===== src/rtl/serial_subtractor_32bit.sv =====
// serial_subtractor_32bit: slice-serial A - B - Bin with start/busy/done handshake
module serial_subtractor_32bit #(
  parameter int WIDTH = 32,
  parameter int SLICE = 4
) (
  input  logic             clk,
  input  logic             rst_n,
  input  logic             start,
  input  logic [WIDTH-1:0] A,
  input  logic [WIDTH-1:0] B,
  input  logic             Bin,
  output logic             busy,
  output logic             done,
  output logic [WIDTH-1:0] Diff,
  output logic             Bout,
  output logic             ovf
);
  localparam int N  = WIDTH / SLICE;
  localparam int CW = N > 1 ? $clog2(N) : 1;
  typedef enum logic [1:0] {IDLE, RUN, FIN} state_t;
  state_t           state;
  logic [CW-1:0]    cnt;
  logic             brw;
  logic             a_msb;
  logic             b_msb;
  logic [WIDTH-1:0] a_sh;
  logic [WIDTH-1:0] b_sh;
  logic [WIDTH-1:0] res;
  logic [SLICE:0]   s;
  logic [WIDTH-1:0] res_nxt;
  always_comb begin
    s       = {1'b0, a_sh[SLICE-1:0]} - {1'b0, b_sh[SLICE-1:0]} - {{SLICE{1'b0}}, brw};
    res_nxt = {s[SLICE-1:0], res[WIDTH-1:SLICE]};
  end
  always_ff @(posedge clk or negedge rst_n) begin
    if (!rst_n) begin
      state <= IDLE;
      cnt   <= '0;
      brw   <= 1'b0;
      a_msb <= 1'b0;
      b_msb <= 1'b0;
      a_sh  <= '0;
      b_sh  <= '0;
      res   <= '0;
      busy  <= 1'b0;
      done  <= 1'b0;
      Diff  <= '0;
      Bout  <= 1'b0;
      ovf   <= 1'b0;
    end else if (state == RUN) begin
      a_sh <= a_sh >> SLICE;
      b_sh <= b_sh >> SLICE;
      res  <= res_nxt;
      brw  <= s[SLICE];
      cnt  <= cnt + CW'(1);
      if (cnt == CW'(N - 1)) begin
        Diff  <= res_nxt;
        Bout  <= s[SLICE];
        ovf   <= (a_msb != b_msb) && (res_nxt[WIDTH-1] != a_msb);
        state <= FIN;
        busy  <= 1'b0;
        done  <= 1'b1;
      end
    end else begin
      // IDLE and FIN both accept a new request, giving back-to-back issue
      done <= 1'b0;
      busy <= start;
      if (start) begin
        a_sh  <= A;
        b_sh  <= B;
        a_msb <= A[WIDTH-1];
        b_msb <= B[WIDTH-1];
        brw   <= Bin;
        cnt   <= '0;
        res   <= '0;
        state <= RUN;
      end else begin
        state <= IDLE;
      end
    end
  end
endmodule


===== config.mk =====
export PLATFORM = ihp-sg13g2
export DESIGN_NAME = serial_subtractor_32bit
export DESIGN_NICKNAME = d
export VERILOG_FILES = /design/src/rtl/serial_subtractor_32bit.sv
export SDC_FILE = /design/constraint.sdc
export NUM_CORES = 1
export LEC_CHECK = 0
export BUFFER_PORTS_ARGS = -buffer_cell sg13g2_buf_2
export CAP_MARGIN = 30
export CORE_MARGIN = 25
export CORE_UTILIZATION = 51
export CTS_CLUSTER_DIAMETER = 100
export DETAILED_ROUTE_END_ITERATION = 8
export PLACE_DENSITY = 0.78
export SYNTH_ARGS = -nofsm -noshare
export SYNTH_HDL_FRONTEND = slang
export SYNTH_SLANG_ARGS = --single-unit

===== constraint.sdc =====
create_clock -name clk -period 1.2 [get_ports clk]
set_clock_uncertainty 0.05 [all_clocks]
set_input_delay 0.24 -clock clk [delete_from_list [all_inputs] [get_ports clk]]
set_output_delay 0.24 -clock clk [all_outputs]
set_load 0.01 [all_outputs]

==> results.sh, run 1 <==
export IMPL_ctsLongestPathBuffers=3
export IMPL_arrival_ps=1510
export IMPL_root_buffer="buf_8"
export IMPL_ys_seq_area_share_pct=59.6
export IMPL_violations="fanout limit, setup timing"
export IMPL_path_clk_slew_ps=20
export IMPL_antenna_found_initial=0
export IMPL_clock_fmax_mhz=758
export IMPL_post_place_ws_ps=-33.8
export IMPL_path_depth=7
export IMPL_final_fill_count=963
export IMPL_status="finished with violations"
export IMPL_period_needed_ps=1320
export IMPL_cts_sinks=134
export IMPL_max_slew_margin_pct=90.4
export IMPL_path_buf_inv=1
export IMPL_cts_buffers=49
export IMPL_slowest_stage="nand4_1"
export IMPL_clock_latency_ps=360
export IMPL_synth_compound_area_share_pct=13.5
export IMPL_drc=0
export IMPL_p_per_area_nw_per_um2=1370
export IMPL_die_area_um2=38800
export IMPL_area_growth_pct=29.7
export IMPL_core_um2=21000
export IMPL_rows=38
export IMPL_track_usage_pct=7.80
export IMPL_grt_overflow=0
export IMPL_fin_hold_ws_ps=25.0
export IMPL_die_w_um=197
export IMPL_drt_pass1_iter_count=4
export IMPL_n_antenna_cell=0
export IMPL_grt_pass1_wl_mm=35.2
export IMPL_cts_tree="done"
export IMPL_portBuffers=103
export IMPL_first_iter_violations=334
export IMPL_hold_viol=0
export IMPL_gp_congestion=0.519
export IMPL_slowest_delay_ps=200
export IMPL_setup_viol=4
export IMPL_drive_above_1_share_pct=23.5
export IMPL_drv_fanout=1
export IMPL_synth_area_um2=11000
export IMPL_slew_violations=0
export IMPL_rr_worst_depth=7
export IMPL_synth_simple_area_share_pct=16.7
export IMPL_crit_required_ps=1390
export IMPL_synth_cell_types=25
export IMPL_synth_comb_area_leader="simple AND/OR/NAND/NOR gates"
export IMPL_cpMostUsedCell="nand4_1"
export IMPL_rsz0062_at_grt="true"
export IMPL_yosys_register_bits=134
export IMPL_peakVddDrop_uv=14800
export IMPL_cap_violations=0
export IMPL_pin_count=104
export IMPL_layout_worst_path_cycle_share_pct=110
export IMPL_crit_type="register to register"
export IMPL_finalWirelength_mm=22.7
export IMPL_syn_nets=676
export IMPL_wire_per_inst_um=26.7
export IMPL_synth_xor_area_share_pct=1.05
export IMPL_min_path_cells=3
export IMPL_grt_start_max_net_pins=17
export IMPL_ant_nets=0
export IMPL_syn_inst=608
export IMPL_tightest_slew_ps=240
export IMPL_final_nets=914
export IMPL_nWellTaps=0
export IMPL_vias_per_cell=5.93
export IMPL_finalSetupTns_ps=-311
export IMPL_path_cells="or2_2 -> nand4_1 -> a221oi_1 -> nand4_1 -> buf_1 -> or4_1 -> nand3_1"
export IMPL_die_h_um=197
export IMPL_cts_max_level=5
export IMPL_cp_start_kind="register"
export IMPL_synthMuxAreaShare_pct=5.27
export IMPL_finalWorstSetupSlack_ps=-120
export IMPL_start_util_pct=52.4
export IMPL_vias=5043
export IMPL_detailed_place_hpwl_mm=17.1
export IMPL_grt_pass1_vias=5213
export IMPL_critPathMaxFanout=3
export IMPL_end_kind="register"
export IMPL_cp_top_family="simple AND/OR/NAND/NOR gates"
export IMPL_hp_class="input port to register"
export IMPL_synth_warnings=1
export IMPL_p_leak_nw=541
export IMPL_syn_area_per_cell_um2=18.1
[flip-flops by register name (all words and copies together), names as in the netlist]
signal	count
b_sh	32
Bout	1
state	2
Diff	32
ovf	1
a_msb	1
cnt	3
brw	1
res	28
a_sh	32
b_msb	1
[metrics by stage]
step	instances	power [mW]	area (µm²)	utilization, %
6_report	850	19.6	14300	67.9
5_1_grt	850	20.5	14300	67.9
4_1_cts	843	19.5	14200	67.5
3_5_place_dp	781	13.8	12600	59.7
3_3_place_gp	779	13.5	12500	59.7
2_1_floorplan	608	12.1	11000	-
[where the power goes]
part	switching (mW)	total, mW	internal (mW)
combinational	2.38	4.60	2.21
sequential	0.751	9.45	8.70
clock	1.59	5.55	3.96
total	4.73	19.6	14.9
[cell usage in the layout (no fill, tap or decap), drive strengths merged]
master / count
and4: 1
nand2b: 38
nand4: 5
nor2b: 54
a21oi: 65
nor3: 4
nor2: 11
a21o: 1
dfrbpq: 134
or2: 1
xor2: 5
or4: 1
buf: 277
nand2: 99
mux2: 32
o21ai: 93
inv: 12
a221oi: 3
nand3b: 4
dlygate4sd3: 4
nand3: 3
xnor2: 3
[synth_stat cells]
library cell | count | area [µm²]
nand4_1 | 5 | 54.4
nand2_1 | 99 | 719
inv_2 | 1 | 7.26
nor2b_1 | 54 | 490
or2_2 | 1 | 10.9
a21oi_1 | 65 | 590
o21ai_1 | 93 | 844
nor3_1 | 4 | 36.3
a221oi_1 | 3 | 43.5
nand3b_1 | 4 | 50.8
buf_1 | 39 | 283
nand2b_1 | 38 | 345
buf_2 | 1 | 9.07
buf_8 | 2 | 47.2
xnor2_1 | 3 | 43.5
a21o_1 | 1 | 12.7
mux2_1 | 32 | 581
and4_1 | 1 | 14.5
nor2_1 | 11 | 79.8
or4_1 | 1 | 14.5
nand3_1 | 3 | 27.2
inv_1 | 5 | 27.2
buf_4 | 3 | 43.5
dfrbpq_1 | 134 | 6560
xor2_1 | 5 | 72.6
[metal layers]
layer   GRT usage [%]  part of all wire (%)  routed length (µm)  up-vias
Metal3           11.7                    42                9520      108
Metal4              0                   1.8                 410        0
Metal1              -                     -                   -     2631
Metal2           20.5                    56               12800     2304
Metal5              0                     0                   0        -
[kinds of logic (layout without fill, tap and decap cells)]
family,count (synthesis),count (layout)
AND/OR/NAND/NOR,221,221
buffers and inverters,51,293
multiplexers,32,32
AO/OA/AOI/OAI,162,162
flip-flops,134,134
XOR/XNOR,8,8
[worst paths after layout]
check,start,to,slack (ps)
max,brw$_DFFE_PN0P_,ovf$_DFFE_PN0P_,-120
min,A[30],a_sh[30]$_DFFE_PN0P_,20
max reg2reg,brw$_DFFE_PN0P_,ovf$_DFFE_PN0P_,-120
min reg2reg,b_sh[21]$_DFFE_PN0P_,b_sh[17]$_DFFE_PN0P_,230
max in group asynchronous,rst_n,b_sh[4]$_DFFE_PN0P_,370
min in group asynchronous,rst_n,res[12]$_DFFE_PN0P_,100
[area by class of cell]
type	count	area (µm²)	area share, %
Clock buffer	49	1500	10.5
Timing Repair Buffer	232	2090	14.6
Multi-Input combinational cell	423	4050	28.3
Inverter	6	34.5	0.241
Clock inverter	6	32.7	0.229
Sequential cell	134	6570	46.0
[what timing repair did]
action | 4_1_cts | 5_1_grt
setup buffers | 4 | 6
gates resized for setup | 4 | 12
pin swaps | 5 | 7
setup endpoints to repair | 6 | 28
hold buffers | 3 | 1
endpoints found under the hold margin | 3 | 1
[tightest hold or removal path: cells and delay by family]
family                 cells  cell delay (ps)
buffers and inverters      1               60
AOI/OAI and AO/OA          1               60
and+or+nand+nor            1               40
Note: power is estimated with default switching activity, not from simulation.
==> run 2, diff against run 1 <==
- ABC_AREA: default -> 1
- CORE_UTILIZATION: 51 -> 50
- PLACE_DENSITY: 0.78 -> 0.77
==> results.sh, run 2 <==
export IMPL_clock_fmax_mhz=886
export IMPL_vias=4762
export IMPL_violations="fanout limit"
export IMPL_p_sw_share_pct=24.6
export IMPL_syn_inst=615
export IMPL_synth_top_area_share_pct=62.3
export IMPL_drt_pass1_iter_count=4
export IMPL_track_usage_pct=7.74
export IMPL_slew_violations=0
export IMPL_cts_max_level=5
export IMPL_synth_cell_types=23
export IMPL_portBuffers=103
export IMPL_p_leak_nw=560
export IMPL_clock_latency_ps=370
export IMPL_vias_per_cell=5.68
export IMPL_layout_common_cells="238 x nand2_1, 137 x buf_2, 134 x dfrbpq_1"
export IMPL_rr_worst_depth=9
export IMPL_grt_pass1_vias=5048
export IMPL_arrival_ps=1290
export IMPL_synth_warnings=1
export IMPL_peakVddDrop_uv=23800
export IMPL_post_place_ws_ps=32.5
export IMPL_final_util_pct=65.5
export IMPL_syn_area_per_cell_um2=17.1
export IMPL_clockPowerShare_pct=30.1
export IMPL_period_needed_ps=1130
export IMPL_nWellTaps=0
export IMPL_grt_overflow=0
export IMPL_rsz0062_at_grt="true"
export IMPL_pin_count=104
export IMPL_power_switching_mw=4.59
export IMPL_n_antenna_cell=0
export IMPL_yosysMostFrequentCell="nand2_1"
export IMPL_multi_input_area_um2=3330
export IMPL_grt_start_max_net_pins=17
export IMPL_detailed_place_hpwl_mm=16.1
export IMPL_r2r_start="state[0]$_DFFE_PN0P_"
export IMPL_core_um2=20800
export IMPL_wire_per_inst_um=26.0
export IMPL_timing_rr_end="Diff[15]$_DFFE_PN0P_"
export IMPL_drive_above_1_share_pct=25.4
export IMPL_ctsLongestPathBuffers=3
export IMPL_min_path_cells=3
export IMPL_setup_viol=0
export IMPL_hold_path_startpoint="B[16]"
export IMPL_area_growth_pct=29.1
export IMPL_yosys_register_bits=134
export IMPL_drv_fanout=1
export IMPL_drc=0
export IMPL_ff2ff_setup_slack_ps=70
export IMPL_cap_violations=0
export IMPL_hold_viol=0
export IMPL_ys_seq_area_share_pct=62.3
export IMPL_finalWirelength_mm=21.8
export IMPL_ys_top_cells_by_area="dfrbpq_1 62%, nand2_1 16%, o21ai_1 5.7%, nand3_1 5.2%, inv_1 2.1%"
export IMPL_critPathMaxFanout=7
export IMPL_grt_pass1_wl_mm=34.3
export IMPL_cp_start_kind="register"
export IMPL_finalSetupTns_ps=0
export IMPL_end_kind="register"
export IMPL_die_w_um=195
export IMPL_crit_required_ps=1360
export IMPL_first_iter_violations=250
export IMPL_final_fill_count=982
export IMPL_cts_sinks=134
export IMPL_seq_power_share_pct=48.8
export IMPL_fin_hold_ws_ps=15.4
export IMPL_tightest_slew_ps=230
export IMPL_antenna_found_initial=0
export IMPL_power_frac_comb_pct=21.1
export IMPL_path_clk_slew_ps=20
export IMPL_cts_buffers=49
export IMPL_p_per_area_nw_per_um2=1370
export IMPL_die_h_um=195
export IMPL_gp_congestion=0.545
export IMPL_regArea_um2=6560
export IMPL_status="finished with violations"
export IMPL_synth_top_cell_by_area="dfrbpq_1"
export IMPL_max_slew_margin_pct=90.8
export IMPL_synthFlopType="dfrbpq_1"
export IMPL_power_mw=18.7
export IMPL_synth_area_um2=10500
export IMPL_rows=38
export IMPL_die_area_um2=38100
export IMPL_largestRegisters="Diff x32, a_sh x32, b_sh x32"
export IMPL_cts_tree="done"
export IMPL_finalWorstSetupSlack_ps=71.4
export IMPL_syn_nets=683
export IMPL_final_nets=903
export IMPL_hp_class="input port to register"
export IMPL_ant_nets=0
export IMPL_start_util_pct=50.7
export IMPL_layout_worst_path_cycle_share_pct=94.0
export IMPL_ys_top_cells_by_count="239 x nand2_1, 134 x dfrbpq_1, 66 x o21ai_1"
export IMPL_root_buffer="buf_8"
export IMPL_internal_power_mw=14.1
export IMPL_layout_commonest_cell="nand2_1"
export IMPL_min_to="b_sh[16]$_DFFE_PN0P_"
export IMPL_crit_type="register to register"
run 2: changes by cell type in the layout (fill, tap and decap cells not counted), sizes merged, moves of 27 or more:
cell    delta
a21oi     -57
nand3     +57
mux2      -27
buf       -37
nand2    +147
o21ai     -27
nor2b     -50
inv       +38
nand2b    -37
run 2: area by class of cell:
type                    instances  area share, %
clock buffers                  49           11.1
flip-flops and latches        134           48.3
multi-input cells             405           24.5
inverters                      44           1.93
repair buffers                201           14.0
clock inverters                 6          0.240
run 2: cells by family (layout without fill, tap and decap cells):
kind of cell	after synthesis	in the layout	share of synthesized area [%]
AO/OA/AOI/OAI	75	75	6.63
XOR/XNOR	3	3	0.414
buffers and inverters	76	300	6.07
flip-flops	134	134	62.3
multiplexers	5	5	0.862
AND/OR/NAND/NOR	322	322	23.7
run 2: worst max-delay path, cell delays in order, from the launching register on:
cell	delay, ps
dfrbpq_1	190
nor2b_2	170
inv_4	70
a21oi_2	70
nor2_2	80
inv_8	40
buf_2	100
buf_8	90
nand2_2	60
o21ai_1	70
run 2: worst max-delay path by stage:
stage / from / to / slack (ps) / cells after the start
final: state[0]$_DFFE_PN0P_ / Diff[15]$_DFFE_PN0P_ / 70 / 9
after global routing: state[0]$_DFFE_PN0P_ / b_sh[5]$_DFFE_PN0P_ / -2 / 8
after CTS: state[0]$_DFFE_PN0P_ / a_sh[22]$_DFFE_PN0P_ / 10 / 8
after detailed placement: state[0]$_DFFE_PN0P_ / a_sh[19]$_DFFE_PN0P_ / 30 / 6
after global placement: start / b_sh[30]$_DFFE_PN0P_ / 80 / 7
after floorplan: state[0]$_DFFE_PN0P_ / Diff[30]$_DFFE_PN0P_ / 140 / 6
run 2: what timing repair did:
item	CTS	global route
setup buffers	2	4
gates resized for setup	5	22
endpoints found under the hold margin	7	3
endpoints found under the setup margin	3	82
pin swaps	0	2
hold buffers	7	3
run 2: stage by stage:
step | cell area, µm² | cells
floorplan | 10500 | 615
global route | 13600 | 839
finish | 13600 | 839
CTS | 13500 | 832
global placement | 11800 | 767
detailed placement | 11800 | 768
run 2: metal layers:
metal | wire length [µm] | GRT usage [%] | part of all wire (%)
Metal5 | 0 | 0 | 0
Metal4 | 353 | 0 | 1.6
Metal3 | 9350 | 11.8 | 43
Metal2 | 12100 | 20.0 | 56
run 2: power groups by stage:
stage          clock network (mW)  registers (mW)  logic (mW)
6_report                     5.61            9.10        3.95
3_3_place_gp                    0            9.09        3.53
3_5_place_dp                    0            9.13        3.71
4_1_cts                      5.63            9.11        3.82
5_1_grt                      5.86            9.24        4.43
2_1_floorplan                   0            9.04        2.55
